==> src/rtl/uart_cmd_master.sv <==
// uart_cmd_master: ASCII hex register command master over an 8N1 UART.
// Optional echo content check: define UART_CMD_ECHO_CHK_EN.
module uart_cmd_master #(
  parameter int C_F_CK      = 135_000_000,
  parameter int C_BAUD      = 31_250,
  parameter int C_TMO_BYTES = 16
) (
  input  logic       CK_i,
  input  logic       ARST_i,
  input  logic       REQ_i,
  input  logic       WR_i,
  input  logic [7:0] ADRs_i,
  input  logic [7:0] WDATs_i,
  output logic       BUSY_o,
  output logic       DONE_o,
  output logic       ERR_o,
  output logic [7:0] RDATs_o,
  output logic       TXD_o,
  input  logic       RXD_i
);
  localparam int C_BIT  = C_F_CK / C_BAUD;
  localparam int C_HALF = C_BIT / 2;
  localparam int C_TMO  = C_TMO_BYTES * 10 * C_BIT;
  localparam int CW     = $clog2(C_BIT + 1);
  localparam int TW     = $clog2(C_TMO + 1);

  typedef enum logic [1:0] {S_IDLE, S_SEND, S_WAIT} state_t;

  state_t          r_state, n_state;
  logic            r_wr;
  logic [7:0]      r_adr, r_dat;
  logic [2:0]      r_tx_idx;
  logic [3:0]      r_tx_bit;
  logic [CW-1:0]   r_tx_cnt;
  logic [TW-1:0]   r_tmo;
  logic            r_rx_s1, r_rx_s2, r_rx_s3;
  logic            r_rx_act;
  logic [CW-1:0]   r_rx_cnt;
  logic [3:0]      r_rx_bit;
  logic [7:0]      r_rx_sh;
  logic [2:0]      r_rx_n;
  logic [3:0]      r_hi;
  logic [7:0]      r_rdat;
  logic            r_done, r_err;
  logic            n_done, n_err;

  logic [7:0]      w_tx_byte;
  logic [2:0]      w_bi;
  logic            w_tx_end, w_last_tx;
  logic            w_rx_fall, w_rx_tick, w_rx_evt, w_rx_ferr;
  logic [4:0]      w_nib;
  logic [2:0]      w_n;

  function automatic logic [7:0] f_hex(input logic [3:0] n);
    return (n < 4'd10) ? {4'h3, n} : ({4'h0, n} + 8'h37);
  endfunction

  // {valid, value} for an ASCII hex digit of either case
  function automatic logic [4:0] f_nib(input logic [7:0] c);
    logic [4:0] v;
    v = 5'd0;
    if (c >= 8'h30 && c <= 8'h39)
      v = {1'b1, c[3:0]};
    else if ((c >= 8'h41 && c <= 8'h46) ||
             (c >= 8'h61 && c <= 8'h66))
      v = {1'b1, c[3:0] + 4'd9};
    return v;
  endfunction

  function automatic logic [7:0] f_byte(
    input logic [2:0] idx,
    input logic       wr,
    input logic [7:0] adr,
    input logic [7:0] dat
  );
    logic [7:0] b;
    unique case (idx)
      3'd0:    b = wr ? 8'h57 : 8'h52;
      3'd1:    b = f_hex(adr[7:4]);
      3'd2:    b = f_hex(adr[3:0]);
      3'd3:    b = wr ? f_hex(dat[7:4]) : 8'h0D;
      3'd4:    b = f_hex(dat[3:0]);
      default: b = 8'h0D;
    endcase
    return b;
  endfunction

  assign w_tx_byte = f_byte(r_tx_idx, r_wr, r_adr, r_dat);
  assign w_bi      = 3'(r_tx_bit - 4'd1);
  assign w_n       = r_wr ? 3'd6 : 3'd4;
  assign w_last_tx = (r_tx_idx == 3'(w_n - 3'd1));
  assign w_tx_end  = (r_tx_cnt == CW'(C_BIT - 1)) &&
                     (r_tx_bit == 4'd9);

  assign w_rx_fall = r_rx_s3 & ~r_rx_s2;
  assign w_rx_tick = r_rx_act && (r_rx_cnt == '0);
  assign w_rx_evt  = w_rx_tick && (r_rx_bit == 4'd9);
  assign w_rx_ferr = w_rx_evt && !r_rx_s2;
  assign w_nib     = f_nib(r_rx_sh);

  always_comb begin
    TXD_o = 1'b1;
    if (r_state == S_SEND) begin
      if (r_tx_bit == 4'd0)
        TXD_o = 1'b0;
      else if (r_tx_bit <= 4'd8)
        TXD_o = w_tx_byte[w_bi];
    end
  end

  always_comb begin
    n_state = r_state;
    n_done  = 1'b0;
    n_err   = 1'b0;
    unique case (r_state)
      S_IDLE: if (REQ_i) n_state = S_SEND;
      S_SEND, S_WAIT: begin
        if (r_state == S_SEND && w_tx_end && w_last_tx)
          n_state = S_WAIT;
        if (r_state == S_WAIT && !w_rx_evt &&
            r_tmo == TW'(C_TMO - 1))
          n_err = 1'b1;
        if (w_rx_evt) begin
          if (w_rx_ferr) begin
            n_err = 1'b1;
          end else if (r_rx_n < w_n) begin
`ifdef UART_CMD_ECHO_CHK_EN
            if (r_rx_sh != f_byte(r_rx_n, r_wr, r_adr, r_dat))
              n_err = 1'b1;
`endif
            if (r_wr && r_rx_n == 3'd5) n_done = 1'b1;
          end else if (!w_nib[4]) begin
            n_err = 1'b1;
          end else if (r_rx_n == 3'd5) begin
            n_done = 1'b1;
          end
        end
        if (n_err) n_done = 1'b0;
        if (n_err || n_done) n_state = S_IDLE;
      end
      default: n_state = S_IDLE;
    endcase
  end

  always_ff @(posedge CK_i or posedge ARST_i) begin
    if (ARST_i) begin
      r_state <= S_IDLE;
      r_done  <= 1'b0;
      r_err   <= 1'b0;
      r_rdat  <= 8'h00;
    end else begin
      r_state <= n_state;
      r_done  <= n_done;
      r_err   <= n_err;
      if (n_done && !r_wr) r_rdat <= {r_hi, w_nib[3:0]};
    end
  end

  always_ff @(posedge CK_i or posedge ARST_i) begin
    if (ARST_i) begin
      r_wr     <= 1'b0;
      r_adr    <= 8'h00;
      r_dat    <= 8'h00;
      r_tx_idx <= 3'd0;
      r_tx_bit <= 4'd0;
      r_tx_cnt <= '0;
      r_tmo    <= '0;
      r_rx_n   <= 3'd0;
      r_hi     <= 4'd0;
    end else begin
      if (r_state == S_IDLE && REQ_i) begin
        r_wr     <= WR_i;
        r_adr    <= ADRs_i;
        r_dat    <= WDATs_i;
        r_tx_idx <= 3'd0;
        r_tx_bit <= 4'd0;
        r_tx_cnt <= '0;
        r_rx_n   <= 3'd0;
      end else if (r_state == S_SEND) begin
        if (r_tx_cnt == CW'(C_BIT - 1)) begin
          r_tx_cnt <= '0;
          if (r_tx_bit == 4'd9) begin
            r_tx_bit <= 4'd0;
            r_tx_idx <= r_tx_idx + 3'd1;
          end else begin
            r_tx_bit <= r_tx_bit + 4'd1;
          end
        end else begin
          r_tx_cnt <= r_tx_cnt + 1'b1;
        end
      end
      if (r_state != S_IDLE && w_rx_evt && !w_rx_ferr) begin
        r_rx_n <= r_rx_n + 3'd1;
        if (!r_wr && r_rx_n == 3'd4) r_hi <= w_nib[3:0];
      end
      if (r_state == S_WAIT)
        r_tmo <= w_rx_evt ? '0 : r_tmo + 1'b1;
      else
        r_tmo <= '0;
    end
  end

  // Receiver: 2-flop sync plus one history flop for edge detect
  always_ff @(posedge CK_i or posedge ARST_i) begin
    if (ARST_i) begin
      r_rx_s1  <= 1'b1;
      r_rx_s2  <= 1'b1;
      r_rx_s3  <= 1'b1;
      r_rx_act <= 1'b0;
      r_rx_cnt <= '0;
      r_rx_bit <= 4'd0;
      r_rx_sh  <= 8'h00;
    end else begin
      r_rx_s1 <= RXD_i;
      r_rx_s2 <= r_rx_s1;
      r_rx_s3 <= r_rx_s2;
      if (!r_rx_act) begin
        if (w_rx_fall) begin
          r_rx_act <= 1'b1;
          r_rx_cnt <= CW'(C_HALF - 1);
          r_rx_bit <= 4'd0;
        end
      end else if (r_rx_cnt != '0) begin
        r_rx_cnt <= r_rx_cnt - 1'b1;
      end else begin
        r_rx_cnt <= CW'(C_BIT - 1);
        r_rx_bit <= r_rx_bit + 4'd1;
        if (r_rx_bit == 4'd0 && r_rx_s2)
          r_rx_act <= 1'b0;
        else if (r_rx_bit == 4'd9)
          r_rx_act <= 1'b0;
        else if (r_rx_bit != 4'd0)
          r_rx_sh <= {r_rx_s2, r_rx_sh[7:1]};
      end
    end
  end

  assign BUSY_o  = (r_state != S_IDLE);
  assign DONE_o  = r_done;
  assign ERR_o   = r_err;
  assign RDATs_o = r_rdat;

endmodule

==> config.mk <==
export PLATFORM = asap7
export DESIGN_NAME = uart_cmd_master
export DESIGN_NICKNAME = d
export VERILOG_FILES = /design/src/rtl/uart_cmd_master.sv
export SDC_FILE = /design/constraint.sdc
export NUM_CORES = 1
export LEC_CHECK = 0
export BUFFER_PORTS_ARGS = -buffer_cell BUFx4_ASAP7_75t_R
export CORE_MARGIN = 1.2
export CORE_UTILIZATION = 56
export CORNER = TC
export CTS_CLUSTER_DIAMETER = 10
export DETAILED_ROUTE_END_ITERATION = 12
export PLACE_DENSITY = 0.83
export SYNTH_ARGS = -nofsm -noshare
export SYNTH_HDL_FRONTEND = slang
export SYNTH_SLANG_ARGS = --single-unit
==> constraint.sdc <==
# times in ps, capacitances in fF
create_clock -name CK_i -period 453 [get_ports CK_i]
set_clock_uncertainty 20 [all_clocks]
set_input_delay 67.95 -clock CK_i [delete_from_list [all_inputs] [get_ports CK_i]]
set_output_delay 67.95 -clock CK_i [all_outputs]
set_load 2 [all_outputs]
==> results.sh, run 1 <==
export IMPL_crit_slowest_cell="DFFASRHQNx1"
export IMPL_async_reset_ff_share_pct=100
export IMPL_synth_area_top_cells="DFFASRHQNx1 46%, OA21x2 5.6%, NAND2x1 5.3%"
export IMPL_power_mw=0.650
export IMPL_switching_power_mw=0.243
export IMPL_cts_tree="done"
export IMPL_vias=6215
export IMPL_core_sq_um=150
export IMPL_p_sw_share_pct=37.4
export IMPL_hold_viol_final=0
export IMPL_initial_utilization_pct=57.5
export IMPL_seqPwrFrac_pct=44.7
export IMPL_nFillCells=727
export IMPL_path_cells="INVx2 > OR3x1 > OR5x1 > OA211x2 > AO22x2 > AOI211x1 > OR4x1 > BUFx4f"
export IMPL_crit_type="reg2out"
export IMPL_p_int_mw=0.407
export IMPL_cp_end_kind="output pin"
export IMPL_io_buffers=32
export IMPL_dieArea_sq_um=220
export IMPL_synth_common_cells="105 x DFFASRHQNx1, 67 x INVx1, 52 x NAND2x1"
export IMPL_multi_input_area_sq_um=41.7
export IMPL_die_w_um=14.8
export IMPL_synth_area_sq_um=86.4
export IMPL_failed_checks="negative setup slack"
export IMPL_grt_pass1_vias=5692
export IMPL_syn_inst=616
export IMPL_status="complete, but fails checks"
export IMPL_rsz0062_at_grt="true"
export IMPL_relSlewSlack_pct=57.2
export IMPL_viasPerCell=7.09
export IMPL_antenna_cells=0
export IMPL_drt_pass1_iterations=4
export IMPL_dieHeight_um=14.8
export IMPL_grt_max_degree=74
export IMPL_cp_max_fo=7
export IMPL_ys_seq_area_share_pct=46.1
export IMPL_tightest_slew_ps=137
export IMPL_start_kind="register"
export IMPL_report_final_slew_viol_count=0
export IMPL_post_route_drc_count=0
export IMPL_arrival_ps=374
export IMPL_grt_overflow=0
export IMPL_seq_area_sq_um=39.8
export IMPL_synth_largest_area_cell="DFFASRHQNx1"
export IMPL_fin_crit_ps=462
export IMPL_fin_crit_sh_pct=102
export IMPL_max_cap_violations=0
export IMPL_min_path_type="in2reg"
export IMPL_yosys_warnings=1
export IMPL_synth_avg_cell_area_sq_um=0.140
export IMPL_root_buffer="BUFx4"
export IMPL_clk_latency_ps=70
export IMPL_wl_per_cell_um=1.79
export IMPL_nets=802
export IMPL_vdd_drop_max_mv=2.78
export IMPL_synth_most_common_cell="DFFASRHQNx1"
export IMPL_rr_worst_depth=7
export IMPL_preCtsSetupSlack_ps=39.6
export IMPL_pwr_share_clk_pct=23.9
export IMPL_final_setup_worst_slack_ps=-8.53
export IMPL_worstHoldPathCells=2
export IMPL_slowest_delay_ps=77
export IMPL_final_core_util_pct=67.3
export IMPL_setup_violations_final=1
export IMPL_powerDensity_mw_per_mm2=6430
export IMPL_cp_required_ps=365
export IMPL_place_congestion=0.568
export IMPL_clk_path_buf_depth=2
export IMPL_routed_wl_um=1570
export IMPL_io_pins=33
export IMPL_synth_top_area_share_pct=46.1
export IMPL_final_antenna_net_count=0
export IMPL_cts_buffers=9
export IMPL_cts_max_level=3
export IMPL_synth_cell_types=37
export IMPL_gr_usage_all_layers_pct=9.00
export IMPL_ys_ff_latch=105
export IMPL_synthFlopType="DFFASRHQNx1"
export IMPL_dp_hpwl_um=1090
export IMPL_timing_fmax_mhz=2170
export IMPL_area_growth_pct=17.0
export IMPL_drive_above_1_share_pct=28.9
export IMPL_clock_sinks=105
export IMPL_comb_power_share_pct=31.4
export IMPL_grt_pass1_wl_um=2600
export IMPL_initialDrtViolationCount=138
export IMPL_power_leakage_nw=78.1
export IMPL_clk_pin_slew_worst_paths_ps=35
export IMPL_num_rows=45
==> cell families (layout without fill, tap and decap cells) <==
group / count (synthesis) / in the layout / synth area share [%]
compound gates: 136 / 136 / 16.3
xor+xnor: 19 / 19 / 3.54
buf+inv: 94 / 160 / 5.76
flops: 105 / 105 / 46.1
other cells: 1 / 105 / 0.0506
simple gates: 261 / 261 / 28.3
==> path summary, 6_finish.rpt <==
path | from | slack [ps] | to
worst max-delay path | r_tx_idx[2] | -9 | TXD_o
worst min register to register | r_rx_s1 | 25 | r_rx_s2
max in group asynchronous | ARST_i | 278 | r_tx_bit[2]
worst min-delay path | ADRs_i[1] | 6 | r_adr[1]
worst max register to register | r_rx_cnt[4] | 50 | r_hi[0]
min in group asynchronous | ARST_i | 17 | r_tmo[6]
==> cell usage in the layout (no fill, tap or decap), types with 22 or more instances in the layout <==
cell type      n
DFFASRHQNx1  105
TIEHIx1      105
INVx1         64
NAND2x1       51
AO21x1        48
OA21x2        47
AND3x1        46
BUFx4         40
OR3x1         38
AND2x2        35
OR4x1         22
BUFx3         22
==> through the flow <==
step / instances / hold WS [ps] / TNS [ps] / cell area (sq um)
floorplan: 720 / 26.6 / 0 / 90.9
global placement: 826 / 26.7 / 0 / 95.8
detailed placement: 826 / 27.2 / 0 / 95.8
CTS: 860 / 0.0683 / -9.02 / 99.7
global route: 876 / 0.397 / -19.1 / 101
finish: 876 / 5.82 / -8.53 / 101
==> worst max-delay path: cells and delay by family (launching register included) <==
family                 cells  cell delay (ps)
AO/OA/AOI/OAI              3               79
buffers and inverters      2               43
flip-flops                 1               77
AND/OR/NAND/NOR            3              103
==> layout make-up <==
| type | count | area share (%) |
|---|---|---|
| Multi-Input combinational cell | 416 | 41.2 |
| Sequential cell | 105 | 39.4 |
| Clock inverter | 6 | 1.07 |
| Tie cell | 105 | 4.54 |
| Inverter | 68 | 3.01 |
| Timing Repair Buffer | 76 | 7.07 |
| Clock buffer | 10 | 1.08 |
| Tap cell | 90 | 2.60 |
==> flip-flops by register name (all words and copies together), names as in the netlist, 8 cells and up <==
signal and flops:
RDATs_o 8, r_adr 8, r_dat 8, r_rx_cnt 13
r_rx_sh 8, r_tmo 20, r_tx_cnt 13
==> layer usage <==
layer	track usage, %	wire [um]
M2	19.2	541
M3	19.3	829
M4	3.02	152
M5	2.33	43
M6	0	0
M7	0	0
==> power groups by stage <==
stage	Combinational (mW)	Clock [mW]	Sequential, mW
2_1_floorplan	0.163	0	0.295
3_3_place_gp	0.179	0	0.302
3_5_place_dp	0.183	0	0.303
4_1_cts	0.200	0.157	0.290
5_1_grt	0.213	0.164	0.293
6_report	0.204	0.155	0.291
==> what timing repair did <==
action,4_1_cts,5_1_grt
hold endpoints to repair,1,28
gates cloned,1,0
setup buffers,15,2
endpoints found under the setup margin,1,1
pin swaps,6,6
hold buffers,2,14
gates resized for setup,7,3
No activity file was read; power rests on OpenSTA's default activity.
==> run 2: changes to the inputs <==
- ABC_AREA: not set -> 1
==> run 2 against run 1 <==
The run now ends clean. Power grew 20%. Register-to-register slack improved by 35 ps. Design area grew 2.6%. Global-route usage fell by 0.63 points. Sequential cell count unchanged. Sequential power increased by 9.6%. Synthesized cell count rose by 9.6%. Routed wire length is 3.1% lower. Non-clock buffer count down 24. First-iteration DRC count down 14%. Critical endpoint unchanged. Largest cell class unchanged.
==> results.sh, run 2 <==
export IMPL_status="completed"
export IMPL_reg_largest_list="r_tmo (20), r_rx_cnt (13), r_tx_cnt (13)"
export IMPL_drive_above_1_share_pct=19.8
export IMPL_tns_ps=0
export IMPL_final_common_cell="INVx1"
export IMPL_synth_area_sq_um=90.5
export IMPL_dieArea_sq_um=228
export IMPL_synth_cell_types=41
export IMPL_syn_inst=675
export IMPL_preCtsSetupSlack_ps=72.0
export IMPL_grt_overflow=0
export IMPL_clk_pin_slew_worst_paths_ps=31
export IMPL_worstHoldPathCells=2
export IMPL_cts_tree="done"
export IMPL_cts_max_level=3
export IMPL_yosys_warnings=1
export IMPL_initial_utilization_pct=57.7
export IMPL_powerDensity_mw_per_mm2=7530
export IMPL_start_kind="register"
export IMPL_cpLargestDelayFamily="simple AND/OR/NAND/NOR gates"
export IMPL_grt_max_degree=57
export IMPL_regMostFlops="r_tmo"
export IMPL_dieHeight_um=15.1
export IMPL_rr_worst_depth=9
export IMPL_vias=6134
export IMPL_synth_most_common_cell="INVx1"
export IMPL_cp_required_ps=365
export IMPL_grt_pass1_vias=5858
export IMPL_die_w_um=15.1
export IMPL_reg2reg_from="r_state[1]"
export IMPL_viasPerCell=6.64
export IMPL_final_antenna_net_count=0
export IMPL_io_pins=33
export IMPL_initialDrtViolationCount=119
export IMPL_holdWs_ps=4.10
export IMPL_fin_crit_ps=446
export IMPL_p_sw_share_pct=40.1
export IMPL_antenna_cells=0
export IMPL_dp_hpwl_um=1150
export IMPL_holdPathEnd="r_adr[0]"
export IMPL_crit_type="reg2out"
export IMPL_synth_largest_area_cell="DFFASRHQNx1"
export IMPL_final_setup_worst_slack_ps=7.03
export IMPL_max_cap_violations=0
export IMPL_gr_usage_all_layers_pct=8.37
export IMPL_timing_fmax_mhz=2240
export IMPL_post_place_cells=892
export IMPL_timing_rr_end="r_tx_bit[3]"
export IMPL_dr_wl_m3_um=789
export IMPL_topRoutingLayerUsed="M5"
export IMPL_synth_common_cells="118 x INVx1, 105 x DFFASRHQNx1, 84 x NOR2x1"
export IMPL_area_growth_pct=14.5
export IMPL_io_buffers=32
export IMPL_final_cell_mix="115 x INVx1, 105 x DFFASRHQNx1, 105 x TIEHIx1"
export IMPL_report_final_slew_viol_count=0
export IMPL_wl_m4_um=130
export IMPL_regToRegSetupSlack_ps=84
export IMPL_clk_path_buf_depth=2
export IMPL_rsz0062_at_grt="true"
export IMPL_wl_per_cell_um=1.64
export IMPL_slowest_delay_ps=84
export IMPL_synth_area_top_cells="DFFASRHQNx1 44%, NOR2x1 8.1%, AO21x1 6.7%"
export IMPL_synth_avg_cell_area_sq_um=0.134
export IMPL_place_congestion=0.567
export IMPL_drt_pass1_iterations=4
export IMPL_synth_top_area_share_pct=44.0
export IMPL_async_reset_ff_share_pct=100
export IMPL_setup_violations_final=0
export IMPL_cp_max_fo=5
export IMPL_min_path_type="in2reg"
export IMPL_switching_power_mw=0.313
export IMPL_routed_wl_um=1520
export IMPL_fin_crit_sh_pct=98.4
export IMPL_nets=848
export IMPL_wirelength_m2_um=554
export IMPL_vdd_drop_max_mv=2.54
export IMPL_fin_cells=924
export IMPL_root_buffer="BUFx4"
export IMPL_hp_start="ADRs_i[0]"
export IMPL_tightest_slew_ps=183
export IMPL_clock_sinks=105
export IMPL_clk_latency_ps=68
export IMPL_hold_viol_final=0
export IMPL_path_cells="NOR2x1 > AND2x4 > NAND2x1 > NOR2x1 > BUFx3 > NAND2x1 > AND4x1 > NAND2x1 > AOI21x1 > OAI21x1 > BUFx4f"
export IMPL_comb_power_share_pct=37.6
export IMPL_relSlewSlack_pct=42.7
export IMPL_post_route_drc_count=0
export IMPL_worst_path_buf_inv=2
export IMPL_arrival_ps=358
export IMPL_cp_end_kind="output pin"
export IMPL_cpMostUsedCell="NAND2x1"
export IMPL_p_int_mw=0.468
export IMPL_ys_seq_area_share_pct=44.0
export IMPL_ys_ff_latch=105
export IMPL_core_sq_um=157
export IMPL_crit_slowest_cell="DFFASRHQNx1"
export IMPL_grt_pass1_wl_um=2570
export IMPL_largest_register_ffs=20
export IMPL_power_leakage_nw=73.3
export IMPL_num_rows=46
export IMPL_pwr_share_clk_pct=21.5
export IMPL_synthFlopType="DFFASRHQNx1"
export IMPL_cts_buffers=9
export IMPL_seqPwrFrac_pct=40.9
run 2: changes by cell type after synthesis, sizes merged, moves of 14 or more:
cell and change:
AO21 +23, INV +57, NAND2 -14, NOR2 +71
OA21 -26, OR3 -16, OR4 -14
run 2: per-stage QoR:
stage / total power [mW] / util (%) / instance area, sq um
6_report: 0.781 / 66.1 / 104
5_1_grt: 0.810 / 66.1 / 104
4_1_cts: 0.779 / 65.3 / 103
3_5_place_dp: 0.615 / 63.9 / 100
3_3_place_gp: 0.609 / 63.9 / 100
2_1_floorplan: 0.581 / - / 95.1
run 2: power groups by stage:
stage / registers, mW / logic (mW) / clock network (mW)
global route: 0.324 / 0.308 / 0.178
floorplan: 0.315 / 0.266 / 0
finish: 0.319 / 0.294 / 0.168
global placement: 0.325 / 0.285 / 0
CTS: 0.319 / 0.290 / 0.170
detailed placement: 0.326 / 0.289 / 0
run 2: worst max-delay path by stage:
| stage | from | end | slack (ps) | cells past startpoint |
|---|---|---|---|---|
| floorplan | r_tx_idx[2] | TXD_o | 113 | 10 |
| global placement | r_tx_idx[2] | TXD_o | 74 | 10 |
| detailed placement | r_tx_idx[2] | TXD_o | 72 | 10 |
| CTS | r_tx_idx[0] | TXD_o | 1 | 11 |
| global route | r_tx_idx[0] | TXD_o | -9 | 11 |
| finish | r_tx_idx[0] | TXD_o | 7 | 11 |
run 2: layout make-up:
cell class / instances / area, sq um
Clock buffer: 14 / 1.85
Multi-Input combinational cell: 429 / 43.9
Timing Repair Buffer: 52 / 4.97
Fill cell: 762 / 53.2
Sequential cell: 105 / 39.8
Tap cell: 92 / 2.68
Clock inverter: 2 / 0.190
Inverter: 125 / 5.67
Tie cell: 105 / 4.59
run 2: routing by layer:
metal  global-route usage, %  up-vias
M5                      2.48        0
M4                      2.05       54
M3                      17.5      307
M6                         0        0
M7                         0        -
M1                         -     2402
M2                      18.6     3371
run 2: cell families (layout without fill, tap and decap cells):
| group | Yosys count | after routing | share of synthesized area [%] |
|---|---|---|---|
| other | 1 | 105 | 0.0483 |
| DFF | 105 | 105 | 44.0 |
| AOI/OAI and AO/OA | 149 | 149 | 17.3 |
| buffers and inverters | 140 | 193 | 7.62 |
| and+or+nand+nor | 269 | 269 | 29.1 |
| xor gates and xnor gates | 11 | 11 | 1.95 |
run 2: timing repair:
item	4_1_cts	5_1_grt
endpoints found under the setup margin	1	1
endpoints found under the hold margin	1	10
resized for setup	0	6
setup buffers	1	3
pin swaps	0	3
hold buffers	2	10
==> run 3: changes to the inputs <==
- REMOVE_ABC_BUFFERS: not set -> 1
- TNS_END_PERCENT: not set -> 1
==> run 3 against run 2 <==
Count of clock-buffer cells in the layout fell by 2. Combinational power about the same. Global-route usage up 0.20 points.
==> results.sh, run 3 (synthesis gave the netlist of run 2 again) <==
export IMPL_gr_usage_all_layers_pct=8.57
export IMPL_cp_max_fo=5
export IMPL_wirelength_m2_um=550
export IMPL_crit_type="reg2out"
export IMPL_drt_pass1_iterations=4
export IMPL_area_growth_pct=14.8
export IMPL_clock_sinks=105
export IMPL_grt_max_degree=55
export IMPL_wl_per_cell_um=1.67
export IMPL_num_rows=46
export IMPL_antenna_cells=0
export IMPL_routed_wl_um=1550
export IMPL_grt_busiest_layer="M2"
export IMPL_placed_cell_area_sq_um=100
export IMPL_reg_largest_list="r_tmo (20), r_rx_cnt (13), r_tx_cnt (13)"
export IMPL_setup_violations_final=0
export IMPL_cts_tree="done"
export IMPL_nets=850
export IMPL_clk_latency_ps=68
export IMPL_initial_utilization_pct=57.7
export IMPL_power_leakage_nw=73.4
export IMPL_core_sq_um=157
export IMPL_grt_use_m3_pct=18.1
export IMPL_cp_required_ps=365
export IMPL_max_cap_violations=0
export IMPL_cp_end_kind="output pin"
export IMPL_drive_above_1_share_pct=20.3
export IMPL_grt_pass1_vias=5942
export IMPL_post_route_drc_count=0
export IMPL_grt_use_m4_pct=1.79
export IMPL_final_cell_area_sq_um=104
export IMPL_report_final_slew_viol_count=0
export IMPL_tightest_slew_ps=175
export IMPL_dieArea_sq_um=228
export IMPL_cts_buffers=9
export IMPL_final_cell_mix="114 x INVx1, 105 x DFFASRHQNx1, 105 x TIEHIx1"
export IMPL_clk_pin_slew_worst_paths_ps=31
export IMPL_clk_path_buf_depth=2
export IMPL_regMostFlops="r_tmo"
export IMPL_power_mw=0.772
export IMPL_path_cells="INVx2 > AND3x1 > INVx2 > NOR2x1 > AOI21x1 > AND3x1 > NOR2x1 > AO21x1 > AOI21x1 > OAI21x1 > BUFx4f"
export IMPL_wl_m4_um=142
export IMPL_cts_max_level=3
export IMPL_dp_hpwl_um=1170
export IMPL_status="completed"
export IMPL_arrival_ps=358
export IMPL_start_kind="register"
export IMPL_grt_overflow=0
export IMPL_vias=6221
export IMPL_dr_wl_m3_um=823
export IMPL_viasPerCell=6.72
export IMPL_final_common_cell="INVx1"
export IMPL_timing_fmax_mhz=2240
export IMPL_fin_crit_sh_pct=98.5
export IMPL_die_w_um=15.1
export IMPL_io_pins=33
export IMPL_initialDrtViolationCount=187
export IMPL_place_congestion=0.558
export IMPL_use_m2_pct=19.5
export IMPL_relSlewSlack_pct=45.4
export IMPL_grt_pass1_wl_um=2650
export IMPL_min_path_type="in2reg"
export IMPL_io_buffers=32
export IMPL_dieHeight_um=15.1
export IMPL_root_buffer="BUFx4"
export IMPL_fin_crit_ps=446
export IMPL_hold_viol_final=0
export IMPL_rsz0062_at_grt="true"
export IMPL_final_antenna_net_count=0
export IMPL_powerDensity_mw_per_mm2=7430
export IMPL_vdd_drop_max_mv=2.36
export IMPL_slowest_delay_ps=81
export IMPL_largest_register_ffs=20
export IMPL_crit_slowest_cell="DFFASRHQNx1"
-- run 3: critical path, delay by kind of cell (launching register included) --
kind / cells / cell delay (ps)
AO/OA/AOI/OAI: 4 / 68
buffers and inverters: 3 / 55
flip-flops: 1 / 81
AND/OR/NAND/NOR: 4 / 84
-- run 3: through the flow --
| step | setup WS (ps) | setup TNS [ps] | utilization [%] | std cells | hold slack [ps] |
|---|---|---|---|---|---|
| final | 6.62 | 0 | 66.2 | 926 | 4.64 |
| after global routing | -6.23 | -6.23 | 66.2 | 926 | 0.00832 |
| after CTS | 0.129 | 0 | 65.4 | 913 | 0.217 |
| after detailed placement | 68.7 | 0 | 64.0 | 894 | 28.2 |
| after global placement | 72.3 | 0 | 64.0 | 894 | 27.9 |
| after floorplan | -38.6 | -145 | - | 764 | 26.6 |
-- run 3: final timing paths --
kind,startpoint,endpoint,slack [ps],depth (start not counted)
max,r_tx_idx[1],TXD_o,7,11
max in group asynchronous,ARST_i,r_tx_cnt[11],284,3
min,WDATs_i[6],r_dat[6],5,2
min in group asynchronous,ARST_i,r_tmo[14],9,2
min reg2reg,r_rx_s1,r_rx_s2,26,1
max reg2reg,r_rx_cnt[0],r_state[0],85,10
-- run 3: repair_timing --
| action | in CTS | in global routing |
|---|---|---|
| pin swaps | 0 | 3 |
| setup buffers | 2 | 2 |
| hold endpoints to repair | 1 | 11 |
| gates resized for setup | 0 | 8 |
| hold buffers | 1 | 11 |
| setup endpoints to repair | 1 | 1 |
-- run 3: area by class of cell --
cell class / instances / area [sq um]
repair buffers: 54 / 5.15
clock inverters: 4 / 0.612
inverters: 125 / 5.69
flip-flops and latches: 105 / 39.8
multi-input cells: 429 / 44.0
well taps: 92 / 2.68
fillers: 772 / 53.0
clock buffers: 12 / 1.40
tie cells: 105 / 4.59
-- run 3: power breakdown --
part	switching [mW]	internal, mW	total, mW
logic	0.165	0.132	0.297
registers	0.0606	0.258	0.319
clock network	0.0940	0.0621	0.156
total	0.319	0.453	0.772
-- run 3: routing by layer --
layer	vias to the layer above	share of wire, %
M2	3410	35
M4	33	9.2
M6	0	0
M7	-	0
M5	0	2.1
M3	372	53
M1	2406	-
